File: src/rtl/if_fetch.sv
// Instruction-fetch stage: word reads on the instruction bus into an IF/ID register.
// Define IF_MISALIGN_CHECK_EN to flag misaligned PCs on misalign_o instead of fetching them.
module if_fetch #(
    parameter int unsigned OUTSTANDING = 2,
    parameter int unsigned BUF_DEPTH   = 2,
    parameter logic [31:0] NOP_INST    = 32'h0000_0013
) (
    input  logic        clk,
    input  logic        rst_n,
    input  logic [31:0] pc_i,
    input  logic        jump_flag_i,
    input  logic [2:0]  hold_flag_i,
    output logic        ibus_req_o,
    output logic [31:0] ibus_addr_o,
    input  logic        ibus_gnt_i,
    input  logic        ibus_rvalid_i,
    input  logic [31:0] ibus_rdata_i,
    output logic        fetch_stall_o,
    output logic [31:0] inst_o,
    output logic [31:0] inst_addr_o,
    output logic        inst_valid_o
`ifdef IF_MISALIGN_CHECK_EN
    , output logic      misalign_o
`endif
);

    localparam int unsigned XLEN   = 32;
    localparam int unsigned OCNT_W = $clog2(OUTSTANDING + 1);
    localparam int unsigned BCNT_W = $clog2(BUF_DEPTH + 1);
    localparam int unsigned APTR_W = (OUTSTANDING > 1) ? $clog2(OUTSTANDING) : 1;
    localparam int unsigned BPTR_W = (BUF_DEPTH > 1) ? $clog2(BUF_DEPTH) : 1;

    typedef enum logic {S_RUN = 1'b0, S_WAIT_GNT = 1'b1} state_e;

    typedef struct packed {
        logic            mis;
        logic [XLEN-1:0] addr;
        logic [XLEN-1:0] data;
    } ibuf_t;

    state_e            state_q, state_d;
    logic [XLEN-1:0]   afifo_q [OUTSTANDING];
    logic [XLEN-1:0]   afifo_d [OUTSTANDING];
    logic [APTR_W-1:0] a_wr_q, a_wr_d, a_rd_q, a_rd_d;
    logic [OCNT_W-1:0] out_cnt_q, out_cnt_d;
    logic [OCNT_W-1:0] disc_cnt_q, disc_cnt_d;
    ibuf_t             ibuf_q [BUF_DEPTH];
    ibuf_t             ibuf_d [BUF_DEPTH];
    logic [BPTR_W-1:0] b_wr_q, b_wr_d, b_rd_q, b_rd_d;
    logic [BCNT_W-1:0] b_cnt_q, b_cnt_d;
    logic [XLEN-1:0]   inst_q, inst_d, inst_addr_q, inst_addr_d;
    logic              inst_valid_q, inst_valid_d;
    logic              mis_out_q, mis_out_d, mis_pend_q, mis_pend_d;

    logic              req_c, accept_c, resp_c, room_c;
    logic              pop_ok_c, pop_c, rsp_push_c, mis_push_c, mis_pc_c;
    logic [BCNT_W-1:0] occ_eff_c;
    ibuf_t             head_c;

`ifdef IF_MISALIGN_CHECK_EN
    assign mis_pc_c   = (pc_i[1:0] != 2'b00);
    assign misalign_o = mis_out_q;
`else
    logic unused_pc_lsb;
    logic unused_mis_out;
    assign unused_pc_lsb  = ^pc_i[1:0];
    assign unused_mis_out = mis_out_q;
    assign mis_pc_c       = 1'b0;
`endif

    function automatic logic [APTR_W-1:0] a_inc(input logic [APTR_W-1:0] p);
        return (32'(p) == OUTSTANDING - 1) ? '0 : p + APTR_W'(1);
    endfunction

    function automatic logic [BPTR_W-1:0] b_inc(input logic [BPTR_W-1:0] p);
        return (32'(p) == BUF_DEPTH - 1) ? '0 : p + BPTR_W'(1);
    endfunction

    // Next-state logic for FSM, address FIFO, instruction buffer and IF/ID register
    always_comb begin
        state_d      = state_q;
        afifo_d      = afifo_q;
        a_wr_d       = a_wr_q;
        a_rd_d       = a_rd_q;
        out_cnt_d    = out_cnt_q;
        disc_cnt_d   = disc_cnt_q;
        ibuf_d       = ibuf_q;
        b_wr_d       = b_wr_q;
        b_rd_d       = b_rd_q;
        b_cnt_d      = b_cnt_q;
        inst_d       = inst_q;
        inst_addr_d  = inst_addr_q;
        inst_valid_d = inst_valid_q;
        mis_out_d    = mis_out_q;
        mis_pend_d   = mis_pend_q;
        req_c        = 1'b0;
        mis_push_c   = 1'b0;
        head_c       = ibuf_q[b_rd_q];

        // An entry leaving the buffer this cycle frees its slot for a new request
        pop_ok_c  = (hold_flag_i < 3'd2) && (b_cnt_q != '0);
        occ_eff_c = b_cnt_q - BCNT_W'(pop_ok_c);
        room_c    = (32'(out_cnt_q) < OUTSTANDING) &&
                    ((32'(out_cnt_q) + 32'(occ_eff_c)) < BUF_DEPTH);

        case (state_q)
            S_RUN: begin
                req_c      = rst_n && (hold_flag_i == 3'd0) && room_c && !mis_pc_c;
                mis_push_c = rst_n && (hold_flag_i == 3'd0) && room_c && mis_pc_c &&
                             !mis_pend_q && (out_cnt_q == '0) && !jump_flag_i;
                if (req_c && !ibus_gnt_i) begin
                    state_d = S_WAIT_GNT;
                end
            end
            S_WAIT_GNT: begin
                req_c = rst_n;
                if (ibus_gnt_i) begin
                    state_d = S_RUN;
                end
            end
            default: state_d = S_RUN;
        endcase

        accept_c = req_c && ibus_gnt_i;
        resp_c   = ibus_rvalid_i && (out_cnt_q != '0);

        if (accept_c) begin
            afifo_d[a_wr_q] = {pc_i[XLEN-1:2], 2'b00};
            a_wr_d          = a_inc(a_wr_q);
        end
        if (resp_c) begin
            a_rd_d = a_inc(a_rd_q);
        end
        out_cnt_d = out_cnt_q + OCNT_W'(accept_c) - OCNT_W'(resp_c);

        // On a jump every read still in flight after this cycle is stale
        if (jump_flag_i) begin
            disc_cnt_d = out_cnt_d;
        end else if (resp_c && (disc_cnt_q != '0)) begin
            disc_cnt_d = disc_cnt_q - OCNT_W'(1);
        end

        rsp_push_c = resp_c && (disc_cnt_q == '0) && !jump_flag_i;
        pop_c      = pop_ok_c && !jump_flag_i;

        if (rsp_push_c) begin
            ibuf_d[b_wr_q].mis  = 1'b0;
            ibuf_d[b_wr_q].addr = afifo_q[a_rd_q];
            ibuf_d[b_wr_q].data = ibus_rdata_i;
            b_wr_d              = b_inc(b_wr_q);
        end else if (mis_push_c) begin
            ibuf_d[b_wr_q].mis  = 1'b1;
            ibuf_d[b_wr_q].addr = pc_i;
            ibuf_d[b_wr_q].data = NOP_INST;
            b_wr_d              = b_inc(b_wr_q);
        end
        if (pop_c) begin
            b_rd_d = b_inc(b_rd_q);
        end
        b_cnt_d = b_cnt_q + BCNT_W'(rsp_push_c || mis_push_c) - BCNT_W'(pop_c);

        if (jump_flag_i) begin
            b_wr_d     = '0;
            b_rd_d     = '0;
            b_cnt_d    = '0;
            mis_pend_d = 1'b0;
        end else if (mis_push_c) begin
            mis_pend_d = 1'b1;
        end

        // IF/ID register: jump flushes even under hold; hold>=2 freezes it
        if (jump_flag_i) begin
            inst_d       = NOP_INST;
            inst_valid_d = 1'b0;
            mis_out_d    = 1'b0;
        end else if (hold_flag_i < 3'd2) begin
            if (pop_c) begin
                inst_d       = head_c.data;
                inst_addr_d  = head_c.addr;
                inst_valid_d = 1'b1;
                mis_out_d    = head_c.mis;
            end else begin
                inst_d       = NOP_INST;
                inst_valid_d = 1'b0;
                mis_out_d    = 1'b0;
            end
        end
    end

    always_ff @(posedge clk) begin
        if (!rst_n) begin
            state_q      <= S_RUN;
            a_wr_q       <= '0;
            a_rd_q       <= '0;
            out_cnt_q    <= '0;
            disc_cnt_q   <= '0;
            b_wr_q       <= '0;
            b_rd_q       <= '0;
            b_cnt_q      <= '0;
            inst_q       <= NOP_INST;
            inst_addr_q  <= '0;
            inst_valid_q <= 1'b0;
            mis_out_q    <= 1'b0;
            mis_pend_q   <= 1'b0;
        end else begin
            state_q      <= state_d;
            a_wr_q       <= a_wr_d;
            a_rd_q       <= a_rd_d;
            out_cnt_q    <= out_cnt_d;
            disc_cnt_q   <= disc_cnt_d;
            b_wr_q       <= b_wr_d;
            b_rd_q       <= b_rd_d;
            b_cnt_q      <= b_cnt_d;
            inst_q       <= inst_d;
            inst_addr_q  <= inst_addr_d;
            inst_valid_q <= inst_valid_d;
            mis_out_q    <= mis_out_d;
            mis_pend_q   <= mis_pend_d;
        end
    end

    // Payload storage needs no reset; occupancy counters qualify it
    always_ff @(posedge clk) begin
        afifo_q <= afifo_d;
        ibuf_q  <= ibuf_d;
    end

    assign ibus_req_o    = req_c;
    assign ibus_addr_o   = {pc_i[XLEN-1:2], 2'b00};
    assign fetch_stall_o = rst_n && !accept_c && !jump_flag_i;
    assign inst_o        = inst_q;
    assign inst_addr_o   = inst_addr_q;
    assign inst_valid_o  = inst_valid_q;

    a_rvalid_has_read: assert property (@(posedge clk) disable iff (!rst_n)
        ibus_rvalid_i |-> (out_cnt_q != '0));

    a_ibuf_no_overflow: assert property (@(posedge clk) disable iff (!rst_n)
        (rsp_push_c || mis_push_c) |-> ((32'(b_cnt_q) < BUF_DEPTH) || pop_c));

endmodule
File: config.mk
export PLATFORM = ihp-sg13g2
export DESIGN_NAME = if_fetch
export DESIGN_NICKNAME = d
export VERILOG_FILES = /design/src/rtl/if_fetch.sv
export SDC_FILE = /design/constraint.sdc
export NUM_CORES = 1
export LEC_CHECK = 0
export ABC_AREA = 1
export BUFFER_PORTS_ARGS = -buffer_cell sg13g2_buf_2
export CORE_ASPECT_RATIO = 0.9
export CORE_MARGIN = 24
export CORE_UTILIZATION = 61
export CTS_CLUSTER_DIAMETER = 150
export CTS_CLUSTER_SIZE = 6
export DETAILED_ROUTE_END_ITERATION = 6
export PLACE_DENSITY = 0.87
export SYNTH_ARGS = -nofsm -noshare
export SYNTH_HDL_FRONTEND = slang
export SYNTH_SLANG_ARGS = --single-unit
File: constraint.sdc
create_clock -name clk -period 3.25 [get_ports clk]
set_input_delay 0.65 -clock clk [delete_from_list [all_inputs] [get_ports clk]]
set_output_delay 0.65 -clock clk [all_outputs]
set_load 0.03 [all_outputs]
======== Word level (Yosys, flattened, before mapping) ========
Index checks and enable logic that the tools add are counted.
storage, ports and cells
  register bits after elaboration ......... 270
  bits of input ports ..................... 72
  output and inout bits ................... 99
  word-level logic and storage cells ...... 104
cells by class
  $add $sub $neg .......................... 11
  magnitude comparators ................... 9
  mux-type cells .......................... 32
  bitwise logic cells ..................... 7
  reduce and logical (&&, ||, !) cells .... 26
operator list
  kind                                                        count
  bitwise mux 130 bit                                         3
  two-way mux 64 bit                                          4
  demux 65 bit (select 1 bit)                                 3
  two-way mux 32 bit                                          6
  two-way mux 130 bit                                         1
  two-way mux 65 bit                                          1
  bitwise mux 64 bit                                          1
  demux 32 bit (select 1 bit)                                 1
  logical AND 1 bit                                           15
  >= comparator 2 bit, second input constant                  4
  two-way mux 1 bit                                           8
  inverter 1 -> 2 bit                                         4
  nonzero test 2 bit                                          4
  less-than comparator 3 x 2 -> 1 bit, second input constant  2
  subtractor 2 x 1 -> 2 bit                                   3
  adder 1 bit, second input constant                          4
  adder 2 x 1 -> 2 bit                                        2
  less-than comparator 2 x 1 -> 1 bit, second input constant  2
  two-way mux 2 bit                                           2
  one-hot mux 1 bit (2 select lines)                          2
  adder 2 x 2 -> 3 bit                                        1
  logical NOT 1 bit                                           3
  logical NOT 3 bit                                           1
  inverter 1 bit                                              3
  other kinds (5)                                             5

======== Logic depth before layout (Yosys ltp) ========
Gate-level depths: netlist of run 1.
  depth in word-level cells ............... 12
  depth in mapped cells ................... 14
  depth with buffers taken out ............ 14

======== Worst setup path before layout of run 1 ========
OpenSTA, ideal clock, no wires.
  path kind ............................... input -> output
  start ................................... input port hold_flag_i[2]
  end ..................................... output port fetch_stall_o
  data arrival time ....................... 1.445 ns
  data required time ...................... 2.600 ns
  path slack .............................. 1.155 ns
  cell stages on the path ................. 9
  cells stage by stage .................... nor2_2 nand2_2 nand2_2 nand2_2 nand2_2 nand2_2 nand2_2 inv_1 nor2_1
between the ends
  longest elaborated chain between the ends .. 12
  elaborated cells between the ends (all ways) .. 14
  classes of those cells .................. 2 x add/sub; 2 x order compare; 1 x mux; 9 x reduce/logical
RTL lines
  element                               line  RTL
  start, declared                       12    input logic [2:0] hold_flag_i,
  less-than comparator 3 x 2 -> 1 bit   101   pop_ok_c = (hold_flag_i < 3'd2) && (b_cnt_q != '0);
  logical AND 1 bit                     101
  subtractor 2 x 1 -> 2 bit             102   occ_eff_c = b_cnt_q - BCNT_W'(pop_ok_c);
  adder 2 x 2 -> 3 bit                  104   ((32'(out_cnt_q) + 32'(occ_eff_c)) < BUF_DEPTH);
  less-than comparator 3 x 2 -> 1 bit   104
  logical AND 1 bit                     103   room_c = (32'(out_cnt_q) < OUTSTANDING) &&
  logical AND 1 bit *                   --
  one-hot mux 1 bit (2 select lines) *  106   case (state_q)
  named net ibus_req_o                  13    output logic ibus_req_o,
  logical AND 1 bit *                   124   accept_c = req_c && ibus_gnt_i;
  logical NOT 1 bit *                   230   assign fetch_stall_o = rst_n && !accept_c && !jump_flag_i;
  logical AND 1 bit * (2 in series)     230
  end, declared                         18    output logic fetch_stall_o,
Mark *: on every way through the listed nets, which the timed path passes. The rest lies on a longest branch.

======== Final worst setup path of run 1 ========
  start ................................... input port hold_flag_i[2]
  end ..................................... output port fetch_stall_o
between the ends
  longest elaborated chain between the ends .. 12
  elaborated cells between the ends (all ways) .. 14
  classes of those cells .................. 2 x add/sub; 2 x order compare; 1 x mux; 9 x reduce/logical
RTL lines
  element                               line
  less-than comparator 3 x 2 -> 1 bit   101
  logical AND 1 bit                     101
  subtractor 2 x 1 -> 2 bit             102
  adder 2 x 2 -> 3 bit                  104
  less-than comparator 3 x 2 -> 1 bit   104
  logical AND 1 bit                     103
  logical AND 1 bit *                   --
  one-hot mux 1 bit (2 select lines) *  106
  logical AND 1 bit *                   124
  logical NOT 1 bit *                   230
  logical AND 1 bit * (2 in series)     230
Every way passes the cells marked *; elsewhere a longest branch is shown, timed or not.

==> results.toml, run 1 <==
[logic_synthesis]
ys_dominant_reg_cell = "dfrbpq_1"
synth-warning-count = 1
seq_area_frac_synth_pct = 60.9
ys_ff_latch = 258
syn_area_per_cell_um2 = 18.6
synthesis.instances = 1119
post_synth_instance_area_um2 = 20800
synthDistinctLibCells = 25

[clocking]
cts_max_level = 3
worst_skew_pair.late_latency_ns = 0.31
cts_setup_buffers = 0
clkTransAtPathRegs_ns = 0.02
cts_num_sinks = 258
max-clock-path-buffers = 3
cts_made_buffers = 52
cts_tree = "done"
ctsResizeCount = 0
holdBufCountCts = 0
root_buffer = "buf_8"

[pwr]
vdd_ir_drop_max_v = 0.00504
power.leakage_uw = 0.619
power_density_nw_per_um2 = 373
totalPowerFinal_uw = 9820

[worst_setup_path]
worst_setup_path_end_kind = "primary output"
maximum_single_stage_delay_on_the_critical_path_ns = 0.17
worst_setup_path_start_kind = "input pin"
crit_path_max_fanout = 7
timing.critical_path.mode_cell = "nand2_2"
crit_path_cell_trace = "buf_2 > nor2_2 > nand2_2 > nand2_2 > nand2_2 > nand2_2 > nand2_2 > nand2_2 > inv_1 > nor2_1 > buf_2"
worst_ep_arrival_time_ns = 1.60
crit_path_start = "hold_flag_i[2]"
crit_path_class = "in2out"
reg_to_reg_start = "out_cnt_q[1]"
slowest_stage = "nor2_2"
critPathRequiredTime_ns = 2.60

[die]
io-pin-count = 171
placement_rows = 45
placeableCoreArea_um2 = 33100
die_extent_in_x_um = 242
die-height_um = 223
floorplan_die_area_um2 = 54100
initial_utilization_pct = 62.8
tap_cells = 0

[routing]
routed-via-count = 8511
drt_first_iter_violations = 425
detailedRoute.firstPassIterationCount = 4
detailroute.wirelength.metal4_um = 861
totalWireLength_mm = 38.0
detail-route-antenna-nets = 0
detail_route.drc_violations = 0
wl_per_cell_um = 23.8
metal3_wirelength_mm = 15.0
via_per_inst = 5.34
metal2_routed_wirelength_after_detailed_routing_mm = 22.1

[global_route]
grt.metal2_usage_pct = 24.7
vias_in_the_first_global_route = 8714
largest_net_degree_at_the_start_of_global_routing = 9
grt_pass1_wl_mm = 58.3
grt_most_used_layer = "Metal2"
grt_util_metal4_pct = 0.0410
grt_usage_pct = 9.19
globalRoutemetal3Util_pct = 13.3
antenna_found_initial = 0
global_route.overflow_total = 0

[sta]
final_min_period_over_clock_period_pct = 69.1
worst_slack_on_hold_paths_ns = 0.287
worstMarginPinSlew_ns = 0.368
max_fanout_violation_count = 0
setup-violations-final = 0
postLayoutSetupSlackWorst_ns = 1.00
fmaxAchievable_mhz = 445
relSlewSlack_pct = 85.3
totalNegativeSetupSlack_ns = 0
finClkSkew_ns = 0.00670
setup_repair_after_global_routing_missed_its_margin = "false"
report.final.slew_viol_count = 0
min_cycle_time_layout_ns = 2.25
hold_viol_final = 0

[finish]
fin_cells = 1595
final_layout_size_suffix_gt1_share_pct = 15.0
number_of_filler_instances_in_the_final_layout = 1238
layout_common_cells = "dfrbpq_1 (258), tiehi (258), a21oi_1 (169), buf_2 (167), nand2_1 (136)"
antenna_diode_instance_count = 0
syn2layout_area_growth_pct = 26.7
fin_nets = 1664

[placement]
detailedPlace.worstSlack_ns = 0.952
dp_hpwl_mm = 28.5
dpl.cell_count = 1538
place_congestion = 0.540
io_buffers = 164

[outcome]
outcome = "finished, final reports clean"

[run]
max_cap_violations = 0

[hold_path]
hp-class = "reg2reg"
worstHoldStart = "ibuf_q[14]"
registers in the layout (all words and copies together) (netlist names):
register,flops
a_rd_q,1
a_wr_q,1
afifo_q,60
b_cnt_q,2
b_rd_q,1
b_wr_q,1
disc_cnt_q,2
ibuf_q,124
inst_addr_o,30
inst_o,32
inst_valid_o,1
out_cnt_q,2
state_q,1
metrics by stage:
step | cell area, um^2 | util (%)
after global routing | 26300 | 79.6
after floorplan | 22700 | -
final | 26300 | 79.6
after CTS | 26300 | 79.6
after detailed placement | 23900 | 72.4
after global placement | 23900 | 72.4
power breakdown:
group | internal, uW | switching (uW)
sequential | 5130 | 197
clock | 2330 | 1010
combinational | 592 | 563
total | 8050 | 1770
logic make-up after synthesis:
family / count (synthesis) / share of synthesized area (%)
other cells: 2 / 0.0699
simple gates: 288 / 11.0
mux: 101 / 8.82
compound gates: 283 / 12.4
xor+xnor: 3 / 0.210
buf+inv: 184 / 6.65
flops: 258 / 60.9
cells in the mapped netlist (2+ instances only):
cell      number  area [um^2]
dfrbpq_1     258        12600
a21oi_1      169         1530
nand2_1      136          987
o21ai_1      113         1030
mux2_1       101         1830
inv_1         74          403
buf_1         66          479
nor2_1        60          435
nor2b_1       49          445
buf_2         25          227
nand2b_1      18          163
buf_4         14          203
nand2_2        9         98.0
nand3_1        6         54.4
nor3_1         4         36.3
inv_2          3         21.8
nor2_2         3         32.7
xnor2_1        3         43.5
buf_8          2         47.2
per-layer routing:
metal	part of all wire, %	vias up
Metal1	-	4567
Metal2	58	3771
Metal3	39	168
Metal4	2.3	5
Metal5	0.055	-
worst max-delay path, delay by kind of cell:
family        cells  cell delay, ns
buf+inv           3            0.27
simple gates      8            0.67
layout make-up:
| class | instances | area, um^2 | share of cell area (%) |
|---|---|---|---|
| multi-input cells | 675 | 6730 | 25.6 |
| inverters | 77 | 425 | 1.61 |
| tie cells | 262 | 1900 | 7.22 |
| repair buffers | 266 | 2230 | 8.49 |
| clock buffers | 57 | 2390 | 9.08 |
| flip-flops and latches | 258 | 12600 | 48.0 |
worst paths after layout:
check / to / slack, ns / depth (start not counted)
worst max-delay path: fetch_stall_o / 1.00 / 11
worst min-delay path: ibuf_q[14] / 0.29 / 2
worst max register to register: ibuf_q[91] / 1.53 / 9
worst min register to register: ibuf_q[14] / 0.29 / 2
Power figures use the tool's default switching activity.
==> run 2, diff against run 1 <==
Settings changed: CORE_UTILIZATION 61 to 51, PLACE_DENSITY 0.87 to 0.77.
Clock period 3.25 ns to 2 ns, I/O delays scaled along.
==> results.toml, run 2 (synthesized netlist as in run 1, its figures left out) <==
[outcome]
outcome = "finished, final reports clean"

[pwr]
totalPowerFinal_uw = 15900
power_density_nw_per_um2 = 601
switching_share_pct = 17.8
vdd_ir_drop_max_v = 0.00723
design_internal_power_uw = 13100
clock_power_share_pct = 34.2
seq_power_share_pct = 54.2
power.leakage_uw = 0.981
power_frac_comb_pct = 11.7
switchingPower_uw = 2840

[clocking]
clkTransAtPathRegs_ns = 0.02
cts_num_sinks = 258
cts_tree = "done"
holdBufCountCts = 0
root_buffer = "buf_8"
max-clock-path-buffers = 3
cts_setup_buffers = 0
ctsResizeCount = 0
cts_max_level = 3
cts_made_buffers = 52
worst_skew_pair.late_latency_ns = 0.31

[routing]
via_per_inst = 5.12
detail_route.drc_violations = 0
metal2_routed_wirelength_after_detailed_routing_mm = 20.7
totalWireLength_mm = 37.1
detailedRoute.firstPassIterationCount = 5
wl_per_cell_um = 23.2
detailroute.wirelength.metal4_um = 612
routed-via-count = 8209
drt_first_iter_violations = 331
metal3_wirelength_mm = 15.8
detail-route-antenna-nets = 0

[finish]
antenna_diode_instance_count = 0
number_of_filler_instances_in_the_final_layout = 1875
syn2layout_area_growth_pct = 27.6
layout_common_cells = "dfrbpq_1 (258), tiehi (258), buf_2 (185), a21oi_1 (169), nand2_1 (136)"
largest_register_ff_count = 124
fin_nets = 1673
registers.top_by_ff_count = "ibuf_q"
final_layout_size_suffix_gt1_share_pct = 16.4
finish.utilization_pct = 67.3
design_area_um2 = 26500

[die]
die-height_um = 239
placeableCoreArea_um2 = 39400
tap_cells = 0
io-pin-count = 171
die_extent_in_x_um = 261
placement_rows = 49
initial_utilization_pct = 52.7
floorplan_die_area_um2 = 62400

[hold_path]
worstHoldStart = "ibus_gnt_i"
hp-class = "in2reg"

[sta]
min_cycle_time_layout_ns = 1.76
relSlewSlack_pct = 89.8
worstMarginPinSlew_ns = 0.257
finClkSkew_ns = 0.00788
setup-violations-final = 0
hold_viol_final = 0
report.final.slew_viol_count = 0
final_min_period_over_clock_period_pct = 88.1
setup_repair_after_global_routing_missed_its_margin = "false"
totalNegativeSetupSlack_ns = 0
fmaxAchievable_mhz = 567
max_fanout_violation_count = 0

[worst_setup_path]
timing.critical_path.mode_cell = "nand2_2"
worst_setup_path_end_kind = "primary output"
crit_path_cell_trace = "buf_2 > nor2_2 > nand2_2 > nand2_2 > nand2_2 > nand2_2 > nand2_2 > nand2_2 > inv_1 > nor2_1 > buf_2"
worst_setup_path_start_kind = "input pin"
slowest_stage = "nor2_2"
maximum_single_stage_delay_on_the_critical_path_ns = 0.17
crit_path_start = "hold_flag_i[2]"
crit_path_max_fanout = 7
worst_ep_arrival_time_ns = 1.36
reg_to_reg_start = "b_cnt_q[1]"
critPathRequiredTime_ns = 1.60
crit_path_class = "in2out"

[global_route]
global_route.overflow_total = 0
largest_net_degree_at_the_start_of_global_routing = 9
grt_usage_pct = 7.71
grt_pass1_wl_mm = 57.3
antenna_found_initial = 0
vias_in_the_first_global_route = 8647

[placement]
place_congestion = 0.530
io_buffers = 164
place_area_um2 = 24100
dp_hpwl_mm = 28.8

[run]
max_cap_violations = 0
[run 2: cell count changes in the layout (fill, tap and decap cells not counted), sizes merged]
| cell | previous run | this run |
|---|---|---|
| buf | 323 | 332 |
[run 2: final cells by class]
type	count	area (um^2)	share of cell area [%]
flip-flops and latches	258	12600	47.7
multi-input cells	675	6730	25.4
tie cells	262	1900	7.18
repair buffers	275	2410	9.11
clock buffers	57	2390	9.02
inverters	77	425	1.60
[run 2: worst paths after layout]
kind / to / slack [ns] / cells after the start
setup / recovery: fetch_stall_o / 0.24 / 11
hold / removal: state_q / 0.23 / 2
setup reg to reg: afifo_q[51] / 0.40 / 15
hold reg to reg: afifo_q[47] / 0.29 / 2
[run 2: power groups by stage]
stage | registers (uW) | logic [uW] | clock network, uW
after floorplan | 8580 | 1500 | 0
after global placement | 8660 | 1780 | 0
after detailed placement | 8690 | 1850 | 0
after CTS | 8640 | 1870 | 5490
after global routing | 8700 | 2090 | 5700
final | 8630 | 1860 | 5450
[run 2: through the flow]
stage | hold WS, ns | std cells | worst slack (ns)
after global routing | 0.205 | 1604 | 0.134
final | 0.231 | 1604 | 0.238
after CTS | 0.211 | 1604 | 0.211
after global placement | 0.276 | 1546 | 0.182
after detailed placement | 0.280 | 1547 | 0.0258
after floorplan | 0.267 | 1379 | 0.405
[run 2: routing by layer]
metal	vias to the layer above	track usage [%]	part of all wire, %
Metal5	-	0	0
Metal4	0	0.0551	1.6
Metal3	72	12.3	42
Metal2	3569	19.2	56
Metal1	4568	-	-
[run 2: critical path, delay by kind of cell]
| family | cells | cell delay (ns) |
|---|---|---|
| simple gates | 8 | 0.69 |
| buf+inv | 3 | 0.28 |
==> run 3, diff against run 2 <==
Settings changed: CORE_ASPECT_RATIO 0.9 to not set.
==> results.toml, run 3 (synthesized netlist as in run 1, its figures left out) <==
[outcome]
outcome = "finished, final reports clean"

[hold_path]
min_path_cells = 2
worstHoldStart = "ibus_gnt_i"
worstHoldEndpoint = "state_q"
hp-class = "in2reg"

[sta]
hold_viol_final = 0
max_fanout_violation_count = 0
relSlewSlack_pct = 87.3
report.final.slew_viol_count = 0
setup_repair_after_global_routing_missed_its_margin = "false"
final_min_period_over_clock_period_pct = 88.1
finClkSkew_ns = 0.00853
min_cycle_time_layout_ns = 1.76
fmaxAchievable_mhz = 567
postLayoutSetupSlackWorst_ns = 0.237
setup-violations-final = 0
totalNegativeSetupSlack_ns = 0
worstMarginPinSlew_ns = 0.320

[die]
die-height_um = 250
initial_utilization_pct = 52.4
floorplan_die_area_um2 = 62400
placement_rows = 52
placeableCoreArea_um2 = 39600
die_extent_in_x_um = 250
tap_cells = 0
io-pin-count = 171

[pwr]
vdd_ir_drop_max_v = 0.00918
power.leakage_uw = 1.00
totalPowerFinal_uw = 15900
power_density_nw_per_um2 = 598
switching_share_pct = 17.8
design_internal_power_uw = 13100
power_frac_comb_pct = 11.9
switchingPower_uw = 2840
clock_power_share_pct = 34.0
seq_power_share_pct = 54.1

[clocking]
cts_tree = "done"
max-clock-path-buffers = 3
root_buffer = "buf_8"
clkTransAtPathRegs_ns = 0.02
ctsResizeCount = 0
cts_setup_buffers = 0
holdBufCountCts = 0
worst_skew_pair.late_latency_ns = 0.31
cts_made_buffers = 52
cts_num_sinks = 258
cts_max_level = 3

[finish]
layout_common_cells = "dfrbpq_1 (258), tiehi (258), buf_2 (177), a21oi_1 (169), nand2_1 (136)"
syn2layout_area_growth_pct = 28.3
register_area_um2 = 12600
fin_nets = 1677
final_layout_size_suffix_gt1_share_pct = 16.5
number_of_filler_instances_in_the_final_layout = 1814
multi_input_area_um2 = 6730
registers.top_by_ff_count = "ibuf_q"
antenna_diode_instance_count = 0
largest_register_ff_count = 124

[routing]
routed-via-count = 8264
wl_per_cell_um = 22.9
detail-route-antenna-nets = 0
detailedRoute.firstPassIterationCount = 4
totalWireLength_mm = 36.9
drt_first_iter_violations = 414
via_per_inst = 5.14
detail_route.drc_violations = 0

[placement]
detailedPlace.worstSlack_ns = 0.0529
place_congestion = 0.547
dp_hpwl_mm = 28.7
io_buffers = 164

[global_route]
grt_pass1_wl_mm = 57.4
largest_net_degree_at_the_start_of_global_routing = 9
grt_usage_pct = 7.79
global_route.overflow_total = 0
vias_in_the_first_global_route = 8800
antenna_found_initial = 0

[worst_setup_path]
setup.reg_to_reg.worst_slack_ns = 0.40
timing.reg2reg.worst_path_depth = 9
critPathRequiredTime_ns = 1.60
worst_setup_path_start_kind = "input pin"
crit_path_class = "in2out"
crit_path_max_fanout = 7
worst_setup_path_end_kind = "primary output"
reg_to_reg_start = "out_cnt_q[1]"
worst_ep_arrival_time_ns = 1.36
worst_r2r_endpoint = "ibuf_q[74]"

[run]
max_cap_violations = 0
[run 3: cell types whose count changed in the layout (fill, tap and decap cells not counted)]
cell and change:
buf_1 +2, buf_2 -8, buf_4 +3, buf_8 +7
[run 3: layout make-up]
class / count / area share, %
clock buffer: 57 / 8.97
sequential: 258 / 47.4
timing repair buffer: 279 / 9.62
multi-input combinational: 675 / 25.3
tie: 262 / 7.14
inverter: 77 / 1.59
[run 3: power by group through the flow]
stage | sequential (uW) | clock, uW | combinational (uW)
global route | 8700 | 5660 | 2120
global placement | 8660 | 0 | 1790
CTS | 8640 | 5470 | 1900
finish | 8630 | 5420 | 1890
floorplan | 8580 | 0 | 1500
detailed placement | 8690 | 0 | 1870
[run 3: worst max-delay path by stage]
stage | depth (start not counted) | to | from | slack, ns
2_1_floorplan | 9 | fetch_stall_o | hold_flag_i[2] | 0.41
5_1_grt | 11 | fetch_stall_o | hold_flag_i[2] | 0.1
3_5_place_dp | 12 | afifo_q[45] | hold_flag_i[2] | 0.05
3_3_place_gp | 12 | afifo_q[47] | hold_flag_i[2] | 0.16
4_1_cts | 11 | fetch_stall_o | hold_flag_i[2] | 0.21
6_report | 11 | fetch_stall_o | hold_flag_i[2] | 0.24
[run 3: critical path: stages]
cell and delay, ns:
buf_2 0.06, nor2_2 0.18, nand2_2 0.16, nand2_2 0.05, nand2_2 0.05, nand2_2 0.04, nand2_2 0.06, nand2_2 0.06
inv_1 0.07, nor2_1 0.07, buf_2 0.14
[run 3: metrics by stage]
stage / utilization [%] / hold WS [ns] / area [um^2] / cells
after floorplan: - / 0.267 / 22700 / 1379
after global placement: 61.2 / 0.276 / 24300 / 1551
after detailed placement: 61.2 / 0.280 / 24300 / 1551
after CTS: 67.3 / 0.209 / 26600 / 1608
after global routing: 67.3 / 0.199 / 26600 / 1608
final: 67.3 / 0.233 / 26600 / 1608
[run 3: layer usage]
metal   up-vias  global-route usage [%]  wire [um]
Metal5        -                       0          4
Metal4        2                  0.0627        414
Metal3       90                    12.3      16000
Metal2     3591                    19.5      20500
Metal1     4581                       -          -
